### config.mk
export PLATFORM = ihp-sg13g2
export DESIGN_NAME = record_serializer
export DESIGN_NICKNAME = d
export VERILOG_FILES = /design/src/rtl/correction_pkg.sv /design/src/rtl/record_serializer.sv
export SDC_FILE = /design/constraint.sdc
export NUM_CORES = 1
export LEC_CHECK = 0
export BUFFER_PORTS_ARGS = -buffer_cell sg13g2_buf_2
export CORE_MARGIN = 30
export CORE_UTILIZATION = 55
export CTS_CLUSTER_DIAMETER = 80
export DETAILED_ROUTE_END_ITERATION = 16
export GPL_TIMING_DRIVEN = 0
export PLACE_DENSITY = 0.79
export SLEW_MARGIN = 25
export SYNTH_ARGS = -nofsm -noshare
export SYNTH_HDL_FRONTEND = slang
export SYNTH_SLANG_ARGS = --single-unit
export TNS_END_PERCENT = 10
### constraint.sdc
create_clock -name clk -period 1.2 [get_ports clk]
set_clock_uncertainty 0.1 [all_clocks]
set_input_delay 0.06 -clock clk [delete_from_list [all_inputs] [get_ports clk]]
set_output_delay 0.06 -clock clk [all_outputs]
set_load 0.05 [all_outputs]
### src/rtl/correction_pkg.sv
// Shared defaults and FSM state type for the record serializer.
//   CORR_RECORD_WIDTH : default width of one upstream record
//   CORR_BEAT_WIDTH   : default width of one outgoing beat
//   CORR_NUM_BEATS    : default beats per record
//   ser_state_t       : serializer FSM states (IDLE, SEND)
package correction_pkg;

  localparam int CORR_RECORD_WIDTH = 91;
  localparam int CORR_BEAT_WIDTH   = 32;
  localparam int CORR_NUM_BEATS    = 3;

  typedef enum logic {
    IDLE = 1'b0,
    SEND = 1'b1
  } ser_state_t;

endpackage

### src/rtl/record_serializer.sv
// Record serializer: pops one record from a show-ahead FIFO and emits it as
// NUM_BEATS beats of BEAT_WIDTH bits, least-significant beat first, with
// back-to-back records streamed without a bubble.
//
// Ports
//   clk        : clock, all state on rising edge
//   rstb       : asynchronous active-low reset
//   fifoEmpty  : upstream FIFO empty flag
//   fifoOut    : upstream FIFO head record (valid when fifoEmpty=0)
//   fifoRead   : pop strobe to upstream FIFO (combinational)
//   beatData   : current beat, zero when no beat is valid
//   beatValid  : beatData valid
//   beatReady  : downstream accepts the beat this cycle
//   beatLast   : current beat is the last of its record
//   beatParity : XOR of beatData (only when RECORD_SERIALIZER_PARITY_EN is defined)
//
// Build option: define RECORD_SERIALIZER_PARITY_EN to add the beatParity port.
//
// state | meaning
// ------+--------------------------------------------------------------
// IDLE  | no record held; pop the FIFO head as soon as it is non-empty
// SEND  | presenting beat[cnt] of the held record to the downstream
module record_serializer
  import correction_pkg::*;
#(
  parameter int DATA_WIDTH = CORR_RECORD_WIDTH,
  parameter int BEAT_WIDTH = CORR_BEAT_WIDTH,
  parameter int NUM_BEATS  = CORR_NUM_BEATS
) (
  input  logic                  clk,
  input  logic                  rstb,
  input  logic                  fifoEmpty,
  input  logic [DATA_WIDTH-1:0] fifoOut,
  output logic                  fifoRead,
  output logic [BEAT_WIDTH-1:0] beatData,
  output logic                  beatValid,
  input  logic                  beatReady,
  output logic                  beatLast
`ifdef RECORD_SERIALIZER_PARITY_EN
  ,
  output logic                  beatParity
`endif
);

  localparam int SHIFT_W = NUM_BEATS * BEAT_WIDTH;
  localparam int CNT_W   = $clog2(NUM_BEATS);
  localparam logic [CNT_W-1:0] LAST_IDX = CNT_W'(NUM_BEATS - 1);

  if (NUM_BEATS < 2 || NUM_BEATS * BEAT_WIDTH < DATA_WIDTH) begin : g_bad_params
    $error("record_serializer: NUM_BEATS*BEAT_WIDTH must cover DATA_WIDTH and NUM_BEATS >= 2");
  end

  ser_state_t         state, state_d;
  logic [CNT_W-1:0]   cnt, cnt_d;
  logic [SHIFT_W-1:0] shreg, shreg_d;
  logic               pop, valid, last;

  always_ff @(posedge clk or negedge rstb) begin
    if (!rstb) begin
      state <= IDLE;
      cnt   <= '0;
      shreg <= '0;
    end else begin
      state <= state_d;
      cnt   <= cnt_d;
      shreg <= shreg_d;
    end
  end

  always_comb begin
    state_d = state;
    cnt_d   = cnt;
    shreg_d = shreg;
    pop     = 1'b0;
    valid   = 1'b0;
    last    = 1'b0;
    case (state)
      IDLE: begin
        if (!fifoEmpty) begin
          pop                     = 1'b1;
          shreg_d                 = '0;
          shreg_d[DATA_WIDTH-1:0] = fifoOut;
          cnt_d                   = '0;
          state_d                 = SEND;
        end
      end
      SEND: begin
        valid = 1'b1;
        last  = (cnt == LAST_IDX);
        if (beatReady) begin
          if (!last) begin
            shreg_d = shreg >> BEAT_WIDTH;
            cnt_d   = cnt + CNT_W'(1);
          end else if (!fifoEmpty) begin
            // Reload on the last beat so consecutive records stream gap-free.
            pop                     = 1'b1;
            shreg_d                 = '0;
            shreg_d[DATA_WIDTH-1:0] = fifoOut;
            cnt_d                   = '0;
          end else begin
            state_d = IDLE;
          end
        end
      end
      default: state_d = IDLE;
    endcase
  end

  // Gating with rstb keeps the FIFO from being popped while reset is held,
  // even though the state register already forces IDLE.
  assign fifoRead  = pop & rstb;
  assign beatValid = valid & rstb;
  assign beatLast  = last & rstb;
  assign beatData  = beatValid ? shreg[BEAT_WIDTH-1:0] : '0;

`ifdef RECORD_SERIALIZER_PARITY_EN
  assign beatParity = ^beatData;
`endif

endmodule

### ihp-sg13g2_excerpts/config.mk
# Some lines of ihp-sg13g2/config.mk
# The design's config.mk overrides what is set with ?=.
export DONT_USE_CELLS += \
sg13g2_lgcp_1 \
sg13g2_sighold \
sg13g2_slgcp_1 \
sg13g2_dfrbp_2
export IO_PLACER_V ?= Metal2
export IO_PLACER_H ?= Metal3
export CORE_MARGIN ?= 17.5
export PLACE_DENSITY ?= 0.65
export MIN_ROUTING_LAYER    ?= Metal2
export MAX_ROUTING_LAYER    ?= Metal5
### ihp-sg13g2_excerpts/tech.lef
# Some lines of ihp-sg13g2/lef/sg13g2_tech.lef
LAYER Metal2
  TYPE ROUTING ;
  DIRECTION VERTICAL ;
  PITCH 0.48 ;
  WIDTH 0.20 ;
END Metal2
LAYER Metal3
  TYPE ROUTING ;
  DIRECTION HORIZONTAL ;
  PITCH 0.42 ;
  WIDTH 0.20 ;
END Metal3
LAYER Metal4
  TYPE ROUTING ;
  DIRECTION VERTICAL ;
  PITCH 0.48 ;
  WIDTH 0.20 ;
END Metal4
LAYER Metal5
  TYPE ROUTING ;
  DIRECTION HORIZONTAL ;
  PITCH 0.42 ;
  WIDTH 0.20 ;
END Metal5
# Some lines of ihp-sg13g2/lef/sg13g2_stdcell.lef
SITE CoreSite
  CLASS CORE ;
  SIZE 0.48 BY 3.78 ;
END CoreSite
### ihp-sg13g2_excerpts/setRC.tcl
# Some lines of ihp-sg13g2/setRC.tcl
# kohm/um and pF/um, for estimates until the routed wires are extracted.
set_layer_rc -layer Metal2 -resistance 2.53519E-03 -capacitance 1.69121E-04
set_layer_rc -layer Metal3 -resistance 1.54329E-03 -capacitance 1.82832E-04
set_layer_rc -layer Metal4 -resistance 6.31424E-04 -capacitance 1.66454E-04
set_layer_rc -layer Metal5 -resistance 6.84051E-04 -capacitance 8.57431E-05
set_wire_rc -signal -resistance 2.07259E-03 -capacitance 1.73072E-04
set_wire_rc -clock -resistance 2.48603E-03 -capacitance 1.44812E-04
### ihp-sg13g2_excerpts/cells.lib
/* An excerpt, not the whole library; the values are those that the flow read. It holds, for a
   selection of cell families, the type with the most total area after synthesis of run 1. It also
   covers part of the worst setup path after layout of run 1. Some of that path's arcs have their
   delay table, with only the index points near the path's slews and loads. Of an arc's conditions,
   only those that set its delay on the path are kept. The other tables are samples, cut to their
   first index points. Everything else is left out. */
/* ihp-sg13g2/lib/sg13g2_stdcell_typ_1p20V_25C.lib */
library (sg13g2_stdcell_typ_1p20V_25C) {
  delay_model : table_lookup;
  capacitive_load_unit (1,pf);
  leakage_power_unit : "1pW";
  time_unit : "1ns";
  voltage_unit : "1V";
  nom_temperature : 25;
  nom_voltage : 1.2;
  operating_conditions (sg13g2_stdcell_typ_1p20V_25C) {
    process : 1;
    temperature : 25;
    voltage : 1.2;
  }
  lu_table_template (TIMING_DELAY_7x7ds1) {
    variable_1 : input_net_transition;
    variable_2 : total_output_net_capacitance;
  }
  power_lut_template (passive_POWER_7x1ds1) {
    variable_1 : input_transition_time;
  }
  cell (sg13g2_a221oi_1) {
    area : 14.5152;
    cell_leakage_power : 157.856;
    pin (Y) {
      direction : "output";
      function : "!((A1*A2)+(B1*B2)+C1)";
      timing () {
        related_pin : "B1";
        timing_sense : negative_unate;
        timing_type : combinational;
        when : "(A1 * !A2 * B2 * !C1)";
        cell_rise (TIMING_DELAY_7x7ds1) {
          index_1 ("0.0186, 0.0966, 0.174");
          index_2 ("0.001, 0.0234");
          values ( \
            "0.0954356, 0.296232", \
            "0.122105, 0.32595", \
            "0.141586, 0.351917" \
          );
        }
      }
    }
    pin (A1) {
      direction : "input";
      capacitance : 0.00296655;
      rise_capacitance : 0.00294125;
      fall_capacitance : 0.00299185;
    }
    pin (A2) {
      direction : "input";
      capacitance : 0.00300247;
      rise_capacitance : 0.00305076;
      fall_capacitance : 0.00295419;
    }
    pin (B1) {
      direction : "input";
      capacitance : 0.00292453;
      rise_capacitance : 0.00291621;
      fall_capacitance : 0.00293285;
    }
    pin (B2) {
      direction : "input";
      capacitance : 0.00302059;
      rise_capacitance : 0.00308525;
      fall_capacitance : 0.00295594;
    }
    pin (C1) {
      direction : "input";
      capacitance : 0.0028559;
      rise_capacitance : 0.00293337;
      fall_capacitance : 0.00277843;
    }
  }
  cell (sg13g2_buf_8) {
    area : 23.5872;
    pin (X) {
      direction : "output";
      function : "A";
      timing () {
        related_pin : "A";
        timing_sense : positive_unate;
        timing_type : combinational;
        cell_rise (TIMING_DELAY_7x7ds1) {
          index_1 ("0.0186, 0.0966");
          index_2 ("0.001, 0.1872");
          values ( \
            "0.0558704, 0.128711", \
            "0.0936785, 0.167695" \
          );
        }
      }
    }
    pin (A) {
      direction : "input";
      capacitance : 0.00856578;
      rise_capacitance : 0.00870885;
      fall_capacitance : 0.00842272;
    }
  }
  cell (sg13g2_dfrbpq_1) {
    area : 48.9888;
    cell_leakage_power : 510.516;
    pin (Q) {
      direction : "output";
      function : "IQ";
    }
    pin (CLK) {
      direction : "input";
      capacitance : 0.00276968;
      rise_capacitance : 0.00296935;
      fall_capacitance : 0.00253673;
      internal_power () {
        rise_power (passive_POWER_7x1ds1) {
          index_1 ("0.0186, 0.0966");
          values ( \
            "0.0110468, 0.0106605" \
          );
        }
      }
    }
    pin (D) {
      direction : "input";
      capacitance : 0.00141962;
      rise_capacitance : 0.00140953;
      fall_capacitance : 0.00142972;
    }
    pin (RESET_B) {
      direction : "input";
      capacitance : 0.00508666;
      rise_capacitance : 0.00509659;
      fall_capacitance : 0.00507838;
    }
    ff (IQ,IQN) {
      clear : "RESET_B'";
      clocked_on : "CLK";
      next_state : "D";
    }
  }
  cell (sg13g2_dfrbpq_2) {
    area : 50.8032;
    pin (Q) {
      direction : "output";
      function : "IQ";
      timing () {
        related_pin : "CLK";
        timing_sense : non_unate;
        timing_type : rising_edge;
        cell_rise (TIMING_DELAY_7x7ds1) {
          index_1 ("0.0186, 0.0966, 0.174");
          index_2 ("0.001, 0.0468");
          values ( \
            "0.167479, 0.239245", \
            "0.205028, 0.276785", \
            "0.230715, 0.302456" \
          );
        }
      }
    }
    pin (CLK) {
      direction : "input";
      capacitance : 0.00277906;
      rise_capacitance : 0.00297907;
      fall_capacitance : 0.00254571;
    }
    pin (D) {
      direction : "input";
      capacitance : 0.00142328;
      rise_capacitance : 0.00141333;
      fall_capacitance : 0.00143324;
    }
    pin (RESET_B) {
      direction : "input";
      capacitance : 0.00513072;
      rise_capacitance : 0.00514108;
      fall_capacitance : 0.00512209;
    }
    ff (IQ,IQN) {
      clear : "RESET_B'";
      clocked_on : "CLK";
      next_state : "D";
    }
  }
  cell (sg13g2_nor2b_2) {
    area : 12.7008;
    pin (Y) {
      direction : "output";
      function : "!(A+!B_N)";
      timing () {
        related_pin : "B_N";
        timing_sense : positive_unate;
        timing_type : combinational;
        cell_rise (TIMING_DELAY_7x7ds1) {
          index_1 ("0.0186, 0.0966");
          index_2 ("0.001, 0.0468, 0.078");
          values ( \
            "0.0785573, 0.213982, 0.30378", \
            "0.116584, 0.252127, 0.34221" \
          );
        }
      }
    }
    pin (A) {
      direction : "input";
      capacitance : 0.00567165;
      rise_capacitance : 0.00582798;
      fall_capacitance : 0.00551533;
    }
    pin (B_N) {
      direction : "input";
      capacitance : 0.00268047;
      rise_capacitance : 0.00272502;
      fall_capacitance : 0.00263592;
    }
  }
  cell (sg13g2_nor3_1) {
    area : 9.072;
    pin (Y) {
      direction : "output";
      function : "!(A+B+C)";
      timing () {
        related_pin : "C";
        timing_sense : negative_unate;
        timing_type : combinational;
        cell_fall (TIMING_DELAY_7x7ds1) {
          index_1 ("0.0186, 0.0966");
          index_2 ("0.001, 0.0234");
          values ( \
            "0.0238641, 0.073307", \
            "0.0474234, 0.119443" \
          );
        }
      }
    }
    pin (A) {
      direction : "input";
      capacitance : 0.00301098;
      rise_capacitance : 0.00297013;
      fall_capacitance : 0.00305182;
    }
    pin (B) {
      direction : "input";
      capacitance : 0.00302226;
      rise_capacitance : 0.00301265;
      fall_capacitance : 0.00303188;
    }
    pin (C) {
      direction : "input";
      capacitance : 0.00289876;
      rise_capacitance : 0.00297618;
      fall_capacitance : 0.00282134;
    }
  }
  cell (sg13g2_nor4_1) {
    area : 10.8864;
    cell_leakage_power : 99.7618;
    pin (Y) {
      direction : "output";
      function : "!(A+B+C+D)";
    }
    pin (A) {
      direction : "input";
      capacitance : 0.00298675;
      rise_capacitance : 0.0029524;
      fall_capacitance : 0.00302109;
    }
    pin (B) {
      direction : "input";
      capacitance : 0.003003;
      rise_capacitance : 0.00299387;
      fall_capacitance : 0.00301212;
    }
    pin (C) {
      direction : "input";
      capacitance : 0.00297233;
      rise_capacitance : 0.00298617;
      fall_capacitance : 0.00295848;
    }
    pin (D) {
      direction : "input";
      capacitance : 0.00283259;
      rise_capacitance : 0.00292446;
      fall_capacitance : 0.00274073;
    }
  }
}
## Word level (Yosys, flattened, before mapping)

Index checks and enable logic that the tools add are counted.

- $add $sub $neg: 1
- Multipliers: 0
- Div/mod/pow operators: 0
- $lt $le $gt $ge: 0
- Equality and inequality tests: 2
- Shift operators: 0
- Muxes and demuxes: 18
- Bitwise logic cells: 4
- Reduce and logical (&&, ||, !) cells: 0

Operators with widths:

| operator | number |
|---|---|
| $mux W96 | 3 |
| $pmux W96 S2 | 1 |
| $mux W32 | 1 |
| $mux W1 | 7 |
| $mux W2 | 3 |
| $pmux W1 S2 | 2 |
| $pmux W2 S2 | 1 |
| $and A1 B1 Y1 | 3 |
| $add A2 B1 Y2 const B | 1 |
| $eq A2 B2 Y1 const B | 1 |
| $ne A2 B2 Y1 const B | 1 |
| $not A1 Y1 | 1 |

- Register bits: 99
- Latch bits: 0
- RAM bits: 0
- Memory bits (read-only): 0
- Output and inout port bits: 35
- Memories kept: 0

## Depth between registers and ports, before layout

Gate-level depths: netlist of run 1.

- Depth in word-level cells: 5
- Mapped depth: 7
- Mapped depth without buffers: 3

## Worst setup path before layout of run 1

Ideal clock, no wire load.

- Kind: register to output
- Start: register cnt[0]
- End: output fifoRead
- Arrival: 920 ps
- Data required time: 1040 ps
- Slack: 120 ps
- Cell stages (with the launch flop): 6
- Path buffers: 3
- Cells stage by stage: dfrbpq_1 -> buf_8 -> nand3b_1 -> buf_2 -> buf_2 -> a21oi_1

- Longest elaborated chain between the ends: 5

RTL lines:

| element | RTL line | text |
|---|---|---|
| start, declared | record_serializer.sv:54 | `logic [CNT_W-1:0] cnt, cnt_d;` |
| start signal, assigned | record_serializer.sv:65 | `cnt <= cnt_d;` |
| $eq A2 B2 Y1 | record_serializer.sv:89 | `last = (cnt == LAST_IDX);` |
| $mux W1 | record_serializer.sv:91 | `if (!last) begin` |
| $mux W1 | record_serializer.sv:90 | `if (beatReady) begin` |
| $pmux W1 S2 | record_serializer.sv:77 | `case (state)` |
| $and A1 B1 Y1 | record_serializer.sv:111 | `assign fifoRead = pop & rstb;` |
| end, declared | record_serializer.sv:34 | `output logic fifoRead,` |

Every way passes these cells.

## Worst setup path in the final report of run 1

- Start: register state
- End: register shreg[36]

- Longest elaborated chain between the ends: 2
- Elaborated cells on any way between the ends: 3

RTL lines:

| element | RTL line | text |
|---|---|---|
| start, declared | record_serializer.sv:53 | `ser_state_t state, state_d;` |
| start signal, assigned | record_serializer.sv:64 | `state <= state_d;` |
| $not A1 Y1 | n/a |  |
| $pmux W96 S2 | record_serializer.sv:77 |  |
| end signal, assigned | record_serializer.sv:66 | `shreg <= shreg_d;` |
| end, declared | record_serializer.sv:55 | `logic [SHIFT_W-1:0] shreg, shreg_d;` |

Several ways; a longest one is shown, not always the timed one.
A chain may end at the register's enable or synchronous reset.

## Cells and area after synthesis of run 1, for the excerpt's cell types

Cells by type:

| cell | number | area (µm²) |
|---|---|---|
| dfrbpq_1 | 99 | 4849.9 |
| a221oi_1 | 64 | 929.0 |
| nor4_1 | 64 | 696.7 |
| nor3_1 | 64 | 580.6 |
| buf_8 | 10 | 235.9 |
| nor2b_2 | 1 | 12.7 |
| types not in the excerpt (15) | 264 | 2295.2 |
| all cells | 566 | 9600.0 |

## Slew, load and delay along the final worst setup path of run 1

Extracted parasitics: loads include the wires, and delays are computed at the effective capacitance, not at the whole load.

- Kind: register to register
- Launch clock arrival: 0.3561 ns

Arcs:

| cell | timing arc | edges | wire delay to the input (ns) | input transition (ns) | fanout | output load (pF) | cell delay (ns) |
|---|---|---|---|---|---|---|---|
| dfrbpq_2 | CLK to Q | rise to rise | 0.0000 | 0.0477 | 1 | 0.0140 | 0.2018 |
| buf_8 | A to X | rise to rise | 0.0003 | 0.0418 | 8 | 0.0680 | 0.0927 |
| nor2b_2 | B_N to Y | rise to rise | 0.0014 | 0.0463 | 1 | 0.0148 | 0.1328 |
| buf_8 | A to X | rise to rise | 0.0002 | 0.0802 | 3 | 0.0376 | 0.1000 |
| buf_16 | A to X | rise to rise | 0.0010 | 0.0336 | 3 | 0.0392 | 0.0707 |
| buf_16 | A to X | rise to rise | 0.0006 | 0.0240 | 8 | 0.1118 | 0.0793 |
| buf_16 | A to X | rise to rise | 0.0032 | 0.0407 | 2 | 0.0322 | 0.0728 |
| buf_1 | A to X | rise to rise | 0.0002 | 0.0227 | 2 | 0.0179 | 0.1007 |
| nor3_1 | C to Y | rise to fall | 0.0004 | 0.0803 | 1 | 0.0089 | 0.0662 |
| a221oi_1 | B1 to Y | fall to rise | 0.0002 | 0.0500 | 1 | 0.0148 | 0.2306 |

- Arrival: 1.5112 ns
- Data required time: 1.2686 ns
- Slack: -0.2427 ns

==> reports/metrics.yaml, run 1 <==
status:
  outcome: "finished, violations left"
  violations: "max-fanout violations, negative setup slack"
critical_path:
  critPathKind: "flop to flop"
  cp.arrival_ps: 1510
  timing.rr.start: "state"
  worstSetupEndpointType: "flop"
  critical-path-max-stage-delay_ps: 230
  rr_endpoint: "shreg[36]"
  timing.critical_path.mode_cell: "buf_16"
  crit_fanout: 8
  cp.required_ps: 1270
  critPathTopFamily: "buffers and inverters"
  critical_path.slowest_cell: "a221oi_1"
  r2r_setup_slack_ps: -240
  critPathLaunchType: "flop"
  reg2reg_depth: 9
  cp.buffers_inverters: 6
  cp_cell_sequence: "buf_8, nor2b_2, buf_8, buf_16, buf_16, buf_16, buf_1, nor3_1, a221oi_1"
routing:
  ant_nets: 0
  wl_metal3_um: 15900
  num_vias: 7343
  via_per_inst: 7.96
  dr.pass1.iters: 5
  drt_iter0_markers: 1055
  avgRoutedWirePerCell_um: 47.1
  drc_errors: 0
  metal2_length_um: 18800
  wl_um: 43500
  wl_metal4_um: 8430
yosys:
  synth_xor_xnor_area_share: 0
  ys_ff_latch: 99
  synth_compound_area_frac: 0.162
  synth_area_um2: 9600
  ys_types: 21
  yosysWarnings: 1
  syn_nets: 661
  syn_area_per_cell_um2: 17.0
  ys_seq_area_frac: 0.505
  synth-simple-area-share: 0.210
  synth_comb_area_leader: "simple AND/OR/NAND/NOR gates"
  syn_inst: 566
  synth_flop_cell: "dfrbpq_1"
  synthMuxAreaShare: 0.00189
global_routing:
  grt_max_degree: 17
  grt_pass1_wl_um: 48400
  grt-ovfl-total: 0
  antenna_found_initial: 0
  grt_pass1_vias: 6276
  track_usage: 0.119
floorplan:
  die_area_um2: 36900
  ios: 130
  start_util: 0.568
  core_area_um2: 16900
  die_w_um: 192
  rows: 34
  taps: 0
  die_height_um: 192
finish:
  drive_above_1_share: 0.351
  layout_common_cells: "buf_2, dlygate4sd3_1, dfrbpq_1"
  nFillCells: 216
  regArea_um2: 4860
  fin_area_um2: 16200
  fin_nets: 1007
  multi_input_area_um2: 4060
  layout.cells.non_filler: 923
  diodes: 0
  area_delta_synth_final_pct: 68.2
  final_common_cell: "buf_2"
power:
  pwr-share-seq: 0.433
  p_leak_uw: 0.298
  p_clk_frac: 0.129
  ir_worst_vdd_mv: 10.5
  powerDensity_nw_per_um2: 993
  sw_frac_of_total: 0.330
  power_frac_comb: 0.438
  intPower_uw: 10700
  net-switching-power_uw: 5280
placement:
  placed_cells: 774
  gp_congestion: 0.529
  dp_hpwl_um: 20700
  port_buffers: 128
  dpl-instance-area_um2: 11300
clocking:
  htree_levels: 4
  cts_buffers: 17
  cts_tree: "built"
  cts.sinks: 99
  clock_latency_ps: 360
  path_clk_slew_ps: 50
  cts_root_buf: "buf_4"
  ctsLongestPathBuffers: 2
hold_path:
  hp-start: "fifoEmpty"
  whs_endpoint: "shreg[4]"
  hold_path_class: "primary input to flop"
  hold_path_depth: 4
timing:
  fmax_mhz: 693
  grt_setup_unrepaired: "yes"
  setup_viol: 131
  period_share: 1.20
  hold_violations: 0
  final_max_slew_viol_count: 0
  layout_min_cycle_time_ps: 1440
  drv_fanout: 1
  slew_headroom: 0.866
  setup_ws_ps: -243
  worst_pin_slew_ps: 336
job:
  cap_violations: 0
kinds of logic (layout without fill, tap and decap cells):
logic type,after synthesis,count (layout)
compound gates,122,122
buf+inv,136,493
flops,99,99
simple gates,208,208
mux,1,1
layout make-up:
type | count | share of cell area
Timing Repair Buffer | 329 | 0.320
Sequential cell | 99 | 0.301
Multi-Input combinational cell | 331 | 0.252
Buffer | 68 | 0.0764
Clock buffer | 17 | 0.0243
Inverter | 66 | 0.0224
Clock inverter | 13 | 0.00438
synthesized netlist by cell type (10+ instances only):
library cell,n,share of area
nand2b_1,32,0.030
buf_8,10,0.025
nor3_1,64,0.060
dfrbpq_1,99,0.51
a221oi_1,64,0.097
a21o_1,27,0.036
buf_2,31,0.029
buf_4,11,0.017
and2_1,39,0.037
inv_1,66,0.037
nor4_1,64,0.073
buf_1,18,0.014
a21oi_1,29,0.027
worst max path at each step:
stage                      start      endpoint  slack, ps  depth (start not counted)
final                      state     shreg[36]       -240                          9
after floorplan           cnt[0]      fifoRead        120                          5
after CTS                  state  beatData[11]       -150                          6
after detailed placement    rstb  beatData[11]       -560                         10
after global placement      rstb   beatData[7]       -980                          6
after global routing       state     shreg[36]       -260                          8
sequential cells by signal, summed over array words and instances (netlist names):
signal	cells
shreg	96
cnt	2
state	1
repair_timing:
action,CTS,global route
hold buffers,95,1
hold endpoints to repair,94,2
gates resized for setup,181,152
endpoints found under the setup margin,133,127
setup buffers,8,17
pin swaps,16,39
power groups by stage:
| stage | clock (uW) | sequential [uW] | combinational [uW] |
|---|---|---|---|
| final | 2070 | 6940 | 7030 |
| after CTS | 1900 | 6690 | 4930 |
| after floorplan | 0 | 6540 | 2650 |
| after detailed placement | 0 | 6710 | 3850 |
| after global routing | 2140 | 6960 | 7210 |
| after global placement | 0 | 6670 | 3500 |
worst reg2reg max path, stage delays in order, from the launching register on:
cell and delay (ps):
dfrbpq_2 200, buf_8 90, nor2b_2 130, buf_8 100, buf_16 70, buf_16 80
buf_16 80, buf_1 100, nor3_1 70, a221oi_1 230
through the flow:
step           total power, uW  utilization  setup WS (ps)  hold slack (ps)  TNS, ps
3_5_place_dp             10600        0.671           -557              168   -43440
2_1_floorplan             9190            -            120             57.0        0
6_report                 16000        0.955           -243             82.0   -16910
3_3_place_gp             10200        0.637           -983              165   -68560
4_1_cts                  13500        0.858           -149             13.7    -7040
5_1_grt                  16300        0.955           -260             81.5   -19890
per-layer routing:
metal	GRT usage	up-vias	share of wire
Metal1	-	2839	-
Metal4	0.0191	76	0.19
Metal3	0.166	960	0.37
Metal5	0.000287	-	0.0085
Metal2	0.308	3468	0.43
Power figures use the tool's default switching activity.
==> inputs of run 2 (changes only) <==
--- a/config.mk
+++ b/config.mk
@@ -12,7 +12,8 @@
 export DETAILED_ROUTE_END_ITERATION = 16
 export GPL_TIMING_DRIVEN = 0
 export PLACE_DENSITY = 0.79
-export SLEW_MARGIN = 25
+export SETUP_SLACK_MARGIN = 0.15
+export SLEW_MARGIN = 40
 export SYNTH_ARGS = -nofsm -noshare
 export SYNTH_HDL_FRONTEND = slang
 export SYNTH_SLANG_ARGS = --single-unit
==> constraint.sdc (replaced) <==
create_clock -name clk -period 1.2 [get_ports clk]
set_clock_uncertainty 0.1 [all_clocks]
set_input_delay 0.12 -clock clk [delete_from_list [all_inputs] [get_ports clk]]
set_output_delay 0.12 -clock clk [all_outputs]
set_load 0.05 [all_outputs]
==> run 2 against run 1 <==
Compared with the run above: hold slack got worse by 30 ps; sequential power decreased by 1%; critical path type unchanged; the run still ends with max-fanout violations, negative setup slack unresolved; via count is 3.7% lower; core utilization fell by 5.9 points.
==> reports/metrics.yaml, run 2 (same netlist as run 1, synthesis figures left out) <==
finish:
  top_regs: "shreg x96, cnt x2, state x1"
  nFillCells: 349
  regMostFlops: "shreg"
  fin_nets: 1004
  fin_area_um2: 15200
  area_delta_synth_final_pct: 57.8
  largest_register_ffs: 96
  drive_above_1_share: 0.317
  layout_common_cells: "buf_2, dfrbpq_1, dlygate4sd3_1"
  diodes: 0
  final_common_cell: "buf_2"
global_routing:
  antenna_found_initial: 0
  grt_pass1_vias: 6184
  grt-ovfl-total: 0
  grt_max_degree: 17
  grt_pass1_wl_um: 48200
  track_usage: 0.118
critical_path:
  critPathKind: "flop to flop"
  reg2reg_depth: 9
  crit_fanout: 8
  critPathLaunchType: "flop"
  crit_cells: 9
  cp_cell_sequence: "buf_8, nor2b_1, buf_2, buf_8, buf_4, buf_4, buf_4, nor3_1, a221oi_1"
  cp.buffers_inverters: 6
  timing.critical_path.mode_cell: "buf_4"
  critical-path-max-stage-delay_ps: 200
  critical_path.slowest_cell: "dfrbpq_1"
  r2r_setup_slack_ps: -390
  critPathTopFamily: "buffers and inverters"
  timing.rr.start: "state"
  worstSetupEndpointType: "flop"
  cp.arrival_ps: 1690
  rr_endpoint: "shreg[61]"
  cp.required_ps: 1290
floorplan:
  start_util: 0.568
  core_area_um2: 16900
  die_height_um: 192
  taps: 0
  die_w_um: 192
  die_area_um2: 36900
  ios: 130
  rows: 34
timing:
  layout_min_cycle_time_ps: 1590
  fmax_mhz: 627
  setup_ws_ps: -394
  final.setup.tns_ps: -28690
  hold_violations: 0
  drv_fanout: 1
  period_share: 1.33
  grt_setup_unrepaired: "yes"
  worst_pin_slew_ps: 290
  slew_headroom: 0.884
  setup_viol: 133
  final_max_slew_viol_count: 0
  holdWs_ps: 52.1
status:
  violations: "max-fanout violations, negative setup slack"
  outcome: "finished, violations left"
hold_path:
  hold_path_class: "primary input to flop"
  whs_endpoint: "shreg[73]"
  hp-start: "fifoEmpty"
  hold_path_depth: 5
routing:
  drc_errors: 0
  num_vias: 7072
  drt_iter0_markers: 1125
  avgRoutedWirePerCell_um: 41.4
  via_per_inst: 7.69
  ant_nets: 0
  dr.pass1.iters: 5
  wl_um: 38100
clocking:
  ctsLongestPathBuffers: 2
  cts.sinks: 99
  cts_tree: "built"
  clock_latency_ps: 350
  cts_buffers: 17
  htree_levels: 4
  path_clk_slew_ps: 40
  cts_root_buf: "buf_4"
power:
  ir_worst_vdd_mv: 19.5
  powerDensity_nw_per_um2: 996
  p_leak_uw: 0.321
job:
  cap_violations: 0
placement:
  dpl-instance-area_um2: 11400
  gp_congestion: 0.533
  port_buffers: 128
  dp_hpwl_um: 20700
## run 2: layout make-up
type                    instances  area (um2)  area share
flip-flops and latches         99        4850       0.320
inverters                      66         359      0.0237
multi-input cells             331        3780       0.250
plain buffers                  70        1100      0.0729
repair buffers                324        4590       0.303
clock inverters                13        70.8     0.00467
clock buffers                  17         392      0.0259
## run 2: power breakdown
part           total, uW  internal, uW  switching (uW)
sequential          6840          6230             611
clock               2010          1040             963
combinational       6240          3030            3210
total              15100         10300            4780
## run 2: timing repair
action,CTS,global route
hold buffers,92,1
pin swaps,18,16
endpoints found under the setup margin,141,133
hold endpoints to repair,94,1
setup buffers,12,9
resized for setup,183,61
## run 2: worst min-delay path: cells and delay by family
kind,cells,cell delay [ps]
buffers and inverters,2,160
AOI/OAI and AO/OA,2,100
and+or+nand+nor,1,80
## run 2: per-layer routing
metal / vias up / wire (um) / share of wire / GRT usage
Metal5: - / 170 / 0.0045 / 0.000669
Metal4: 32 / 6700 / 0.18 / 0.0144
Metal3: 880 / 13900 / 0.36 / 0.157
Metal2: 3326 / 17300 / 0.45 / 0.321
Metal1: 2834 / - / - / -
## run 2: how the worst max path moves through the flow
stage,startpoint,to
final,state,shreg[61]
after global routing,state,shreg[29]
after CTS,cnt[0],fifoRead
after detailed placement,rstb,beatData[8]
after global placement,rstb,beatData[7]
after floorplan,state,beatData[23]
## run 2: through the flow
step | utilization | cells | setup slack, ps | total power [uW]
finish | 0.896 | 920 | -394 | 15100
global route | 0.896 | 920 | -411 | 15500
CTS | 0.868 | 909 | -220 | 13800
detailed placement | 0.672 | 775 | -699 | 10500
global placement | 0.637 | 694 | -1090 | 10200
floorplan | - | 566 | 102 | 9190
